--- src/rtl/sreg_rx.sv ---
`default_nettype none
// ============================================================================
// Module   : sreg_rx
// Brief    : Serial-to-parallel frame receiver (LSB first) with a valid/ready
//            output handshake, inter-strobe timeout and sticky overflow flag.
// Revision : 1.0 - initial release
// ============================================================================
module sreg_rx #(
    parameter int WIDTH   = 42,
    parameter int TIMEOUT = 64
) (
    input  logic             clk,
    input  logic             rst_n,
    input  logic             shift,
    input  logic             sdata,
    input  logic             clr_err,
    input  logic             frame_ready,
    output logic [WIDTH-1:0] frame_data,
    output logic             frame_valid,
    output logic             overflow,
    output logic             timeout_err,
    output logic             busy
);

    localparam int c_CNT_W = $clog2(WIDTH + 1);
    localparam int c_GAP_W = $clog2(TIMEOUT + 1);
    localparam logic [c_CNT_W-1:0] c_LAST_BIT = c_CNT_W'(WIDTH - 1);
    localparam logic [c_GAP_W-1:0] c_GAP_LAST = c_GAP_W'(TIMEOUT - 1);

    typedef enum logic [0:0] {
        S_IDLE = 1'b0,
        S_RECV = 1'b1
    } state_t;

    state_t             r_state;
    state_t             w_state_next;
    logic [WIDTH-1:0]   r_asm;
    logic [WIDTH-1:0]   w_asm_next;
    logic [c_CNT_W-1:0] r_bit_cnt;
    logic [c_CNT_W-1:0] w_bit_cnt_next;
    logic [c_GAP_W-1:0] r_gap_cnt;
    logic [c_GAP_W-1:0] w_gap_cnt_next;
    logic               w_complete;
    logic               w_timeout;
    logic               w_accept;
    logic               w_load;
    logic               w_drop;
    logic [WIDTH-1:0]   r_frame_data;
    logic               r_frame_valid;
    logic               r_overflow;
    logic               r_timeout_err;

    // New bits enter at the top, so after WIDTH strobes the first bit sits at bit 0.
    assign w_asm_next = {sdata, r_asm[WIDTH-1:1]};
    assign w_accept   = r_frame_valid & frame_ready;
    assign w_load     = w_complete & (~r_frame_valid | w_accept);
    assign w_drop     = w_complete & r_frame_valid & ~frame_ready;

    always_ff @(posedge clk) begin
        if (!rst_n) begin
            r_state <= S_IDLE;
        end else begin
            r_state <= w_state_next;
        end
    end

    always_comb begin
        w_state_next   = r_state;
        w_bit_cnt_next = r_bit_cnt;
        w_gap_cnt_next = r_gap_cnt;
        w_complete     = 1'b0;
        w_timeout      = 1'b0;
        case (r_state)
            S_IDLE, S_RECV: begin
                if (shift) begin
                    w_gap_cnt_next = '0;
                    if (r_bit_cnt == c_LAST_BIT) begin
                        w_complete     = 1'b1;
                        w_bit_cnt_next = '0;
                        w_state_next   = S_IDLE;
                    end else begin
                        w_bit_cnt_next = r_bit_cnt + c_CNT_W'(1);
                        w_state_next   = S_RECV;
                    end
                end else if (r_state == S_RECV) begin
                    if (r_gap_cnt == c_GAP_LAST) begin
                        w_timeout      = 1'b1;
                        w_bit_cnt_next = '0;
                        w_gap_cnt_next = '0;
                        w_state_next   = S_IDLE;
                    end else begin
                        w_gap_cnt_next = r_gap_cnt + c_GAP_W'(1);
                    end
                end
            end
            default: begin
                w_state_next   = S_IDLE;
                w_bit_cnt_next = '0;
                w_gap_cnt_next = '0;
            end
        endcase
    end

    always_ff @(posedge clk) begin
        if (!rst_n) begin
            r_asm         <= '0;
            r_bit_cnt     <= '0;
            r_gap_cnt     <= '0;
            r_frame_data  <= '0;
            r_frame_valid <= 1'b0;
            r_overflow    <= 1'b0;
            r_timeout_err <= 1'b0;
        end else begin
            r_bit_cnt     <= w_bit_cnt_next;
            r_gap_cnt     <= w_gap_cnt_next;
            r_timeout_err <= w_timeout;
            if (shift) begin
                r_asm <= w_asm_next;
            end
            if (w_load) begin
                r_frame_data  <= w_asm_next;
                r_frame_valid <= 1'b1;
            end else if (w_accept) begin
                r_frame_valid <= 1'b0;
            end
            // A fresh drop outranks a simultaneous clear.
            if (w_drop) begin
                r_overflow <= 1'b1;
            end else if (clr_err) begin
                r_overflow <= 1'b0;
            end
        end
    end

    assign frame_data  = r_frame_data;
    assign frame_valid = r_frame_valid;
    assign overflow    = r_overflow;
    assign timeout_err = r_timeout_err;
    assign busy        = (r_state == S_RECV);

endmodule
`default_nettype wire
--- config.mk ---
export PLATFORM = asap7
export DESIGN_NAME = sreg_rx
export DESIGN_NICKNAME = d
export VERILOG_FILES = /design/src/rtl/sreg_rx.sv
export SDC_FILE = /design/constraint.sdc
export NUM_CORES = 1
export LEC_CHECK = 0
export BUFFER_PORTS_ARGS = -buffer_cell BUFx4_ASAP7_75t_R
export CORE_MARGIN = 1.5
export CORE_UTILIZATION = 25
export CORNER = TC
export DETAILED_ROUTE_END_ITERATION = 16
export GPL_TIMING_DRIVEN = 0
export SYNTH_ARGS = -nofsm -noshare
export SYNTH_HDL_FRONTEND = slang
export SYNTH_SLANG_ARGS = --single-unit
--- constraint.sdc ---
# times in ps, capacitances in fF
create_clock -name clk -period 455 [get_ports clk]
set_input_delay 91 -clock clk [delete_from_list [all_inputs] [get_ports clk]]
set_output_delay 91 -clock clk [all_outputs]
set_load 1 [all_outputs]
==> summary.md, run 1 <==
| Metric | Value |
|---|---|
| Crit path to | `busy` |
| Ratio of cells with drive above 1 in the final layout | `0.406` |
| Synth cell count leaders | `DFFHQNx1, INVx1, AND2x2` |
| WP data arrival | `192 ps` |
| Total Nets Final | `499` |
| Die Ht | `18.7 µm` |
| Wire length per cell | `1.95 µm` |
| Buffers on Ports | `50` |
| Area leader, netlist | `DFFHQNx1` |
| # hold bufs at CTS | `0` |
| FMAX | `3530 MHz` |
| Dpl hpwl | `875 µm` |
| Slowest stage delay, CP | `74 ps` |
| Worst Setup Slack post-DPL | `177 ps` |
| Worst path required time | `364 ps` |
| Setup violators final | `0` |
| R2R cell count | `6` |
| Reg power frac | `0.583` |
| Clock Skews | `4.71 ps` |
| GPL Wtd Cong | `0.537` |
| FF+latch count, synth | `100` |
| Max cap viols | `0` |
| Top cells by area, synth | `DFFHQNx1, AOI221x1, OA211x2` |
| TritonCTS Buffers | `9` |
| XOR/XNOR share of the synthesized area | `0.00779` |
| Initial Util | `0.256` |
| R2R Setup Slk | `187 ps` |
| CP cell instances | `INVx1 > BUFx4` |
| Routed vias | `3961` |
| Compound-gate portion of the synthesized area | `0.243` |
| Residual DRC | `0` |
| Status | `completed` |
| Post-CTS resize count | `0` |
| Largest net degree at the start of global routing | `18` |
| Final worst setup slack | `172 ps` |
| Largest family of logic cells by synthesized area | `compound AO/OA/AOI/OAI gates` |
| Post-CTS Setup Bufs | `0` |
| Worst hold path type | `in2reg` |
| Proportion of synthesized chip area in sequential cells | `0.472` |
| Clock network fraction of total power | `0.331` |
| Setup tns final | `0 ps` |
| Most used DFF post-synth | `DFFHQNx1` |
| R2R Path Start | `r_bit_cnt[1]$_SDFFE_PN0P_` |
| Clk root buf | `BUFx4` |
| CTS Sinks | `100` |
| Actual slew at the worst max-slew pin | `70.6 ps` |
| Reg2reg end | `frame_data[29]$_SDFFE_PN0P_` |
| Crit Path Max Fanout | `5` |
| Final WL | `1.19 mm` |
| Final Util | `0.299` |
| Final Hold Viols | `0` |
| Maximum VDD drop | `1.41 mV` |
| Reg clk slew, reported paths | `31 ps` |
| Tot Pwr | `468 µW` |
| YS warnings | `1` |
| Vias in the first global route | `3809` |
| RSZ-0062 raised after global routing | `no` |
| CTS max path bufs | `2` |
| Synth unique cells | `26` |
| Top-area cell type share of the netlist area | `0.472` |
| First-pass DRT Iterations | `4` |
| Synth async-reset ratio | `0` |
| Crit Path Category | `reg2out` |
| Top-count cell post-synth | `DFFHQNx1` |
| Synthesized area per cell | `0.143 µm²` |
| Worst skew pair latency | `68 ps` |
| Netlist Area Pre-Place | `61.7 µm²` |
| CTS tree | `done` |
| I/O Pins | `52` |
| DP Cell Count | `596` |
| Post-synthesis simple-gate area fraction | `0.179` |
| Antenna-violating nets left | `0` |
| Sw power | `120 µW` |
| Sw frac | `0.257` |
| Number of vias per cell | `6.47` |
| Synthesized-area fraction occupied by adder cells | `0` |
| Syn Inst Count | `432` |
| Ant. Diodes | `0` |
| Die footprint | `350 µm²` |
| H-tree depth | `3` |
| GRT overflow | `0` |
| Logic pwr share | `0.086` |
| PwrDens | `6510 nW/µm²` |
| Total core area | `241 µm²` |
| Synthesized Nets | `438` |
| Launch point of the worst path | `busy$_SDFF_PN0_` |
| Critical path's slowest cell | `DFFHQNx1` |
| Overall die width | `18.7 µm` |
| Final period util | `0.623` |
| Gr usage total | `0.0424` |
| Int Pwr | `348 µW` |
| Crit end category | `primary output` |
| Slew margin rel. | `0.780` |
| Fin cells | `612` |
| Syn-to-layout area delta | `16.6%` |
| Row cnt | `57` |
| Cell leakage power | `66.0 nW` |
| Initial DRC count | `102` |
| Max Slew Vio Count | `0` |
| Minimum clock period | `283 ps` |
| First-pass GRT wire length | `1.90 mm` |
| Type of origin of the critical path | `register` |
## kinds of logic (layout without fill, tap and decap cells)
kind of cell | count (synthesis) | count (layout)
XOR/XNOR | 3 | 3
AND/OR/NAND/NOR | 124 | 124
flip-flops | 100 | 100
buffers and inverters | 108 | 174
AO/OA/AOI/OAI | 97 | 97
## power by group through the flow
stage                     Clock [mW]  Sequential, mW  Combinational (mW)
final                          0.155           0.273              0.0403
after global routing           0.166           0.274              0.0421
after CTS                      0.157           0.273              0.0402
after detailed placement           0           0.284              0.0401
after global placement             0           0.284              0.0397
after floorplan                    0           0.283              0.0346
## state kept, by name (all words and copies together) (netlist names)
signal,count
r_gap_cnt,7
frame_valid,1
r_asm,41
frame_data,42
timeout_err,1
overflow,1
r_bit_cnt,6
busy,1
## worst max-delay path: cells and delay by family, from the launching register on
family | cells | cell delay, ps
buffers and inverters | 2 | 50
flip-flops | 1 | 74
## layout make-up
| class | count | area, µm² |
|---|---|---|
| tap | 114 | 3.32 |
| timing repair buffer | 50 | 5.10 |
| inverter | 76 | 3.34 |
| clock buffer | 11 | 1.33 |
| clock inverter | 5 | 0.510 |
| buffer | 32 | 2.71 |
| fill | 1058 | 169 |
| multi-input combinational | 224 | 26.5 |
| sequential | 100 | 29.2 |
## through the flow
stage / area [µm²] / hold slack, ps
6_report: 72.0 / 51.1
5_1_grt: 72.0 / 48.1
4_1_cts: 72.0 / 49.8
3_5_place_dp: 70.2 / 61.0
3_3_place_gp: 70.2 / 61.8
2_1_floorplan: 61.7 / 58.8
## cells in the final DEF (no fill, tap or decap), drive strengths merged, types with 2 or more instances in the layout
| cell | instances |
|---|---|
| OA21 | 2 |
| NOR2 | 4 |
| DFFHQN | 100 |
| OA211 | 43 |
| AO221 | 2 |
| AND2 | 49 |
| AOI221 | 42 |
| OR2 | 5 |
| INV | 81 |
| AND3 | 8 |
| AO32 | 2 |
| XOR2 | 2 |
| BUF | 93 |
| OR3 | 2 |
| NAND2 | 46 |
| OAI21 | 2 |
| AO21 | 2 |
| OR4 | 8 |
## worst min-delay path by stage
| stage | startpoint | to | slack, ps | depth (start not counted) |
|---|---|---|---|---|
| after floorplan | frame_data[10]$_SDFFE_PN0P_ | frame_data[10]$_SDFFE_PN0P_ | 59 | 1 |
| after global placement | frame_data[8]$_SDFFE_PN0P_ | frame_data[8]$_SDFFE_PN0P_ | 62 | 1 |
| after detailed placement | frame_data[5]$_SDFFE_PN0P_ | frame_data[5]$_SDFFE_PN0P_ | 61 | 1 |
| after CTS | clr_err | overflow$_SDFFE_PN0P_ | 50 | 3 |
| after global routing | clr_err | overflow$_SDFFE_PN0P_ | 48 | 3 |
| final | clr_err | overflow$_SDFFE_PN0P_ | 51 | 3 |
## per-layer routing
metal / vias to the layer above / GRT usage / share of wire / wire, µm
M7: - / 0 / 0 / 0
M3: 187 / 0.0798 / 0.47 / 561
M6: 0 / 0 / 0 / 0
M2: 2151 / 0.0953 / 0.42 / 495
M5: 0 / 0.0151 / 0.034 / 40
M4: 45 / 0.0177 / 0.079 / 94
M1: 1578 / - / - / -
Power figures use the tool's default switching activity.
==> run 2, diff against run 1 <==
Settings changed: ABC_AREA from default to 1.
Clock period 455 ps to 240 ps, I/O delays scaled along.
==> run 2 against run 1 <==
  * First-iteration DRC count fell by 39%
  * Sequential power rose by 87%
  * Die area rose by 12%
  * Worst hold slack got worse by 42 ps
  * Largest cell class is now multi-input gates
  * Highest routed layer unchanged
==> summary.md, run 2 <==
| Metric | Value |
|---|---|
| Synth async-reset ratio | `0` |
| PwrDens | `10600 nW/µm²` |
| Antenna-violating nets left | `0` |
| Synth cell count leaders | `DFFHQNx1, INVx1, OA21x2` |
| Synth unique cells | `25` |
| DP Cell Count | `685` |
| Crit end category | `register` |
| CTS tree | `done` |
| Syn-to-layout area delta | `18.4%` |
| Worst hold path type | `in2reg` |
| GPL Wtd Cong | `0.513` |
| Total core area | `276 µm²` |
| Final period util | `0.996` |
| Die footprint | `392 µm²` |
| Total Nets Final | `602` |
| Crit Path Max Fanout | `10` |
| FMAX | `4180 MHz` |
| Buffers on Ports | `50` |
| YS warnings | `1` |
| First-pass DRT Iterations | `3` |
| Syn Inst Count | `513` |
| Worst skew pair latency | `67 ps` |
| Wire length per cell | `1.74 µm` |
| TritonCTS Buffers | `9` |
| Netlist Area Pre-Place | `70.5 µm²` |
| FF+latch count, synth | `100` |
| Reg2reg end | `frame_data[10]$_SDFFE_PN0P_` |
| Largest net degree at the start of global routing | `16` |
| Overall die width | `19.8 µm` |
| Most frequent cells in the layout | `DFFHQNx1, INVx1, OA21x2, BUFx4, AOI21x1` |
| Final Hold Slack | `9.43 ps` |
| Crit Path Category | `reg2reg` |
| Final WL | `1.26 mm` |
| CTS max path bufs | `2` |
| Cell leakage power | `84.8 nW` |
| Top-area cell type share of the netlist area | `0.414` |
| M4 WL post-DR | `57 µm` |
| Status | `completed` |
| I/O Pins | `52` |
| Most used DFF post-synth | `DFFHQNx1` |
| Row cnt | `61` |
| CTS Sinks | `100` |
| Number of flip-flops in the largest register | `42` |
| Ratio of cells with drive above 1 in the final layout | `0.378` |
| Hold Startpoint | `sdata` |
| R2R Setup Slk | `1 ps` |
| Routed vias | `4319` |
| Wire length on M2 | `539 µm` |
| Commonest non-fill, non-tap cell in the layout | `DFFHQNx1` |
| Final Hold Viols | `0` |
| Setup violators final | `0` |
| Residual DRC | `0` |
| Gr usage total | `0.0394` |
| GRT overflow | `0` |
| R2R Path Start | `r_bit_cnt[1]$_SDFFE_PN0P_` |
| R2R cell count | `8` |
| Type of origin of the critical path | `register` |
| Actual slew at the worst max-slew pin | `69.7 ps` |
| M3 wire length | `606 µm` |
| Clock Skews | `4.87 ps` |
| Proportion of synthesized chip area in sequential cells | `0.414` |
| Minimum clock period | `239 ps` |
| H-tree depth | `3` |
| First-pass GRT wire length | `1.97 mm` |
| Dpl hpwl | `889 µm` |
| Reg clk slew, reported paths | `29 ps` |
| Slew margin rel. | `0.782` |
| Synthesized area per cell | `0.137 µm²` |
| Worst path required time | `300 ps` |
| Hold endpoint | `r_asm[41]$_SDFFE_PN0P_` |
| Fin cells | `722` |
| Vias in the first global route | `4016` |
| Ant. Diodes | `0` |
| Top cells by area, synth | `DFFHQNx1, OA21x2, NAND3x1` |
| Die Ht | `19.8 µm` |
| Number of vias per cell | `5.98` |
| Area leader, netlist | `DFFHQNx1` |
| Initial DRC count | `62` |
| Clk root buf | `BUFx4` |
| # hold bufs at CTS | `0` |
| WP data arrival | `299 ps` |
| Maximum VDD drop | `2.62 mV` |
| Max Slew Vio Count | `0` |
| Synthesized Nets | `519` |
| RSZ-0062 raised after global routing | `yes` |
| Max cap viols | `0` |
| Top-count cell post-synth | `DFFHQNx1` |
| Hold Crit Depth | `2` |
| Initial Util | `0.256` |
[run 2: through the flow]
step	power, mW	instance area [µm²]	worst slack [ps]	TNS, ps	utilization
3_5_place_dp	0.615	79.1	-4.17	-102	0.287
3_3_place_gp	0.615	79.1	-3.80	-91.2	0.287
4_1_cts	0.887	81.2	0.434	0	0.294
6_report	0.882	83.5	0.999	0	0.303
5_1_grt	0.908	83.5	-7.06	-82.9	0.303
2_1_floorplan	0.604	70.5	14.8	0	-
[run 2: layer usage]
layer,vias up,track usage,share of wire
M1,1816,-,-
M2,2354,0.0881,0.43
M3,100,0.0758,0.48
M4,49,0.0113,0.045
M5,0,0.0181,0.044
M6,0,0,0
M7,-,0,0
[run 2: power breakdown]
group | leakage (nW) | internal, mW | switching [mW] | total, mW
clock | 2.17 | 0.122 | 0.162 | 0.284
combinational | 60.4 | 0.0386 | 0.0488 | 0.0875
sequential | 22.3 | 0.505 | 0.00538 | 0.510
total | 84.8 | 0.665 | 0.216 | 0.882
[run 2: how the worst max path moves through the flow]
stage                                          from  slack (ps)                     endpoint  cells past startpoint
after global routing      r_bit_cnt[1]$_SDFFE_PN0P_          -7  frame_data[30]$_SDFFE_PN0P_                      8
after floorplan           r_bit_cnt[0]$_SDFFE_PN0P_          15  frame_data[10]$_SDFFE_PN0P_                      7
after detailed placement  r_bit_cnt[0]$_SDFFE_PN0P_          -4  frame_data[10]$_SDFFE_PN0P_                      7
after global placement    r_bit_cnt[0]$_SDFFE_PN0P_          -4   frame_data[8]$_SDFFE_PN0P_                      7
after CTS                 r_bit_cnt[0]$_SDFFE_PN0P_         0.4  frame_data[10]$_SDFFE_PN0P_                      7
final                     r_bit_cnt[1]$_SDFFE_PN0P_           1  frame_data[10]$_SDFFE_PN0P_                      8
[run 2: kinds of logic after synthesis]
family / count (synthesis) / synth area share
AOI/OAI and AO/OA: 192 / 0.299
and+or+nand+nor: 86 / 0.159
buffers and inverters: 135 / 0.129
DFF: 100 / 0.414
[run 2: layout make-up]
cell class                      count  area, µm²
Clock buffer                       13       1.56
Multi-Input combinational cell    279       32.7
Fill cell                        1255        192
Inverter                          100       4.45
Buffer                             35       4.64
Sequential cell                   100       29.2
Timing Repair Buffer               71       7.19
Clock inverter                      2      0.175
Tap cell                          122       3.56
[run 2: worst max-delay path: stages (launching register included)]
cell,delay [ps]
DFFHQNx1,71
INVx2,20
NOR2x1,17
NAND2x2,21
NOR3x2,26
BUFx6f,27
BUFx12f,20
NAND3x1,16
AOI21x1,11
[run 2: what timing repair did]
action / in CTS / in global routing
setup buffers: 3 / 15
gates cloned: 0 / 4
pin swaps: 0 / 3
resized for setup: 2 / 10
endpoints found under the setup margin: 40 / 40
==> run 3, diff against run 2 <==
==> constraint.sdc (replaced) <==
# times in ps, capacitances in fF
create_clock -name clk -period 240 [get_ports clk]
set_input_delay 36 -clock clk [delete_from_list [all_inputs] [get_ports clk]]
set_output_delay 36 -clock clk [all_outputs]
set_load 1 [all_outputs]
==> run 3 against run 2 <==
  * Non-clock buffer count up 2
  * Die area unchanged
  * Worst hold slack better by 5.7 ps
  * Sequential power is essentially flat
  * Clock power about the same
  * Sequential share of layout area is 0.061 points lower
  * Critical path type unchanged
  * Largest cell class unchanged
==> summary.md, run 3 (same netlist as run 2, synthesis figures left out) <==
| Metric | Value |
|---|---|
| FMAX | `4190 MHz` |
| CTS Sinks | `100` |
| GPL Wtd Cong | `0.513` |
| CP cell instances | `INVx2 > NOR2x1 > NAND2x2 > NOR3x2 > BUFx6f > BUFx12f > NAND3x1 > AOI21x1` |
| Setup violators final | `0` |
| Ratio of cells with drive above 1 in the final layout | `0.380` |
| Clock Skews | `4.86 ps` |
| Vias in the first global route | `4025` |
| Initial Util | `0.256` |
| Critical path's slowest cell | `DFFHQNx1` |
| Ant. Diodes | `0` |
| Slowest stage delay, CP | `71 ps` |
| Final period util | `0.996` |
| Crit end category | `register` |
| Status | `completed` |
| Clk root buf | `BUFx4` |
| Number of flip-flops in the largest register | `42` |
| Max cap viols | `0` |
| Row cnt | `61` |
| Reg power frac | `0.578` |
| Final Util | `0.303` |
| Sw frac | `0.246` |
| Final WL | `1.26 mm` |
| Worst hold path type | `in2reg` |
| Buffers on Ports | `50` |
| Antenna-violating nets left | `0` |
| CTS tree | `done` |
| Gr usage total | `0.0395` |
| Max Slew Vio Count | `0` |
| Wire length per cell | `1.74 µm` |
| Most frequent cells in the layout | `DFFHQNx1, INVx1, OA21x2, BUFx4, AOI21x1` |
| Crit Path Max Fanout | `10` |
| Maximum VDD drop | `2.62 mV` |
| Worst skew pair latency | `67 ps` |
| GRT overflow | `0` |
| I/O Pins | `52` |
| Actual slew at the worst max-slew pin | `69.1 ps` |
| Final Hold Viols | `0` |
| Type of origin of the critical path | `register` |
| Total Nets Final | `604` |
| Initial DRC count | `63` |
| Fillers | `1259` |
| TritonCTS Buffers | `9` |
| First-pass DRT Iterations | `3` |
| Overall die width | `19.8 µm` |
| WP data arrival | `299 ps` |
| Sw power | `217 µW` |
| Routed vias | `4320` |
| Dpl hpwl | `889 µm` |
| Die footprint | `392 µm²` |
| Final worst setup slack | `1.06 ps` |
| Reg clk slew, reported paths | `31 ps` |
| Largest net degree at the start of global routing | `16` |
| Clock network fraction of total power | `0.322` |
| Cell leakage power | `85.0 nW` |
| Crit Path Category | `reg2reg` |
| Logic pwr share | `0.100` |
| Worst Setup Slack post-DPL | `-4.17 ps` |
| Commonest non-fill, non-tap cell in the layout | `DFFHQNx1` |
| Die Ht | `19.8 µm` |
| Residual DRC | `0` |
| Syn-to-layout area delta | `18.6%` |
| Slew margin rel. | `0.784` |
| RSZ-0062 raised after global routing | `yes` |
| First-pass GRT wire length | `1.97 mm` |
| Total core area | `276 µm²` |
| Int Pwr | `666 µW` |
| Worst path required time | `300 ps` |
| H-tree depth | `3` |
| PwrDens | `10600 nW/µm²` |
| Minimum clock period | `239 ps` |
| Number of vias per cell | `5.97` |
| CTS max path bufs | `2` |
## run 3: cell types whose count changed in the layout (fill, tap and decap cells not counted)
cell,delta
BUFx2,+2
## run 3: layout make-up
class / instances / area [µm²] / share of cell area
multi-input combinational: 279 / 32.7 / 0.391
clock inverter: 2 / 0.175 / 0.00209
tap: 122 / 3.56 / 0.0426
inverter: 100 / 4.45 / 0.0532
sequential: 100 / 29.2 / 0.349
clock buffer: 13 / 1.56 / 0.0187
timing repair buffer: 73 / 7.33 / 0.0877
buffer: 35 / 4.64 / 0.0555
## run 3: worst max-delay path, delay by kind of cell, from the launching register on
kind | cells | cell delay [ps]
compound gates | 1 | 11
buf+inv | 3 | 66
flops | 1 | 71
simple gates | 4 | 80
## run 3: repair_timing
| item | in CTS | in global routing |
|---|---|---|
| cloned | 0 | 4 |
| resized for setup | 2 | 10 |
| endpoints found under the setup margin | 40 | 40 |
| pin swaps | 0 | 3 |
| setup buffers | 3 | 15 |
| hold buffers | 2 | 0 |
| hold endpoints to repair | 3 | 0 |
## run 3: worst paths after layout
kind                             start                          end  slack, ps  depth (start not counted)
max          r_bit_cnt[1]$_SDFFE_PN0P_  frame_data[10]$_SDFFE_PN0P_          1                          8
max reg2reg  r_bit_cnt[1]$_SDFFE_PN0P_  frame_data[10]$_SDFFE_PN0P_          1                          8
min                            clr_err        overflow$_SDFFE_PN0P_         15                          4
min reg2reg  r_gap_cnt[6]$_SDFFE_PP0P_    r_gap_cnt[6]$_SDFFE_PP0P_         54                          1
## run 3: stage by stage
stage               TNS [ps]  std cells  power (mW)  hold slack, ps  instance area [µm²]
floorplan                  0        513       0.604            46.7                 70.5
global placement       -91.2        685       0.615            54.1                 79.1
detailed placement      -102        685       0.615            53.6                 79.1
CTS                        0        705       0.887            12.9                 81.3
global route           -82.9        724       0.909            10.3                 83.6
finish                     0        724       0.883            15.1                 83.6
## run 3: power by group through the flow
stage | registers [mW] | logic (mW) | clock network [mW]
4_1_cts | 0.510 | 0.0847 | 0.292
6_report | 0.510 | 0.0880 | 0.285
3_5_place_dp | 0.531 | 0.0839 | 0
2_1_floorplan | 0.531 | 0.0730 | 0
5_1_grt | 0.510 | 0.0929 | 0.305
3_3_place_gp | 0.531 | 0.0836 | 0
## run 3: layer usage
metal,global-route usage,routed length [µm]
M6,0,0
M2,0.0882,541
M4,0.0112,56
M7,0,0
M3,0.0767,612
M5,0.0172,52
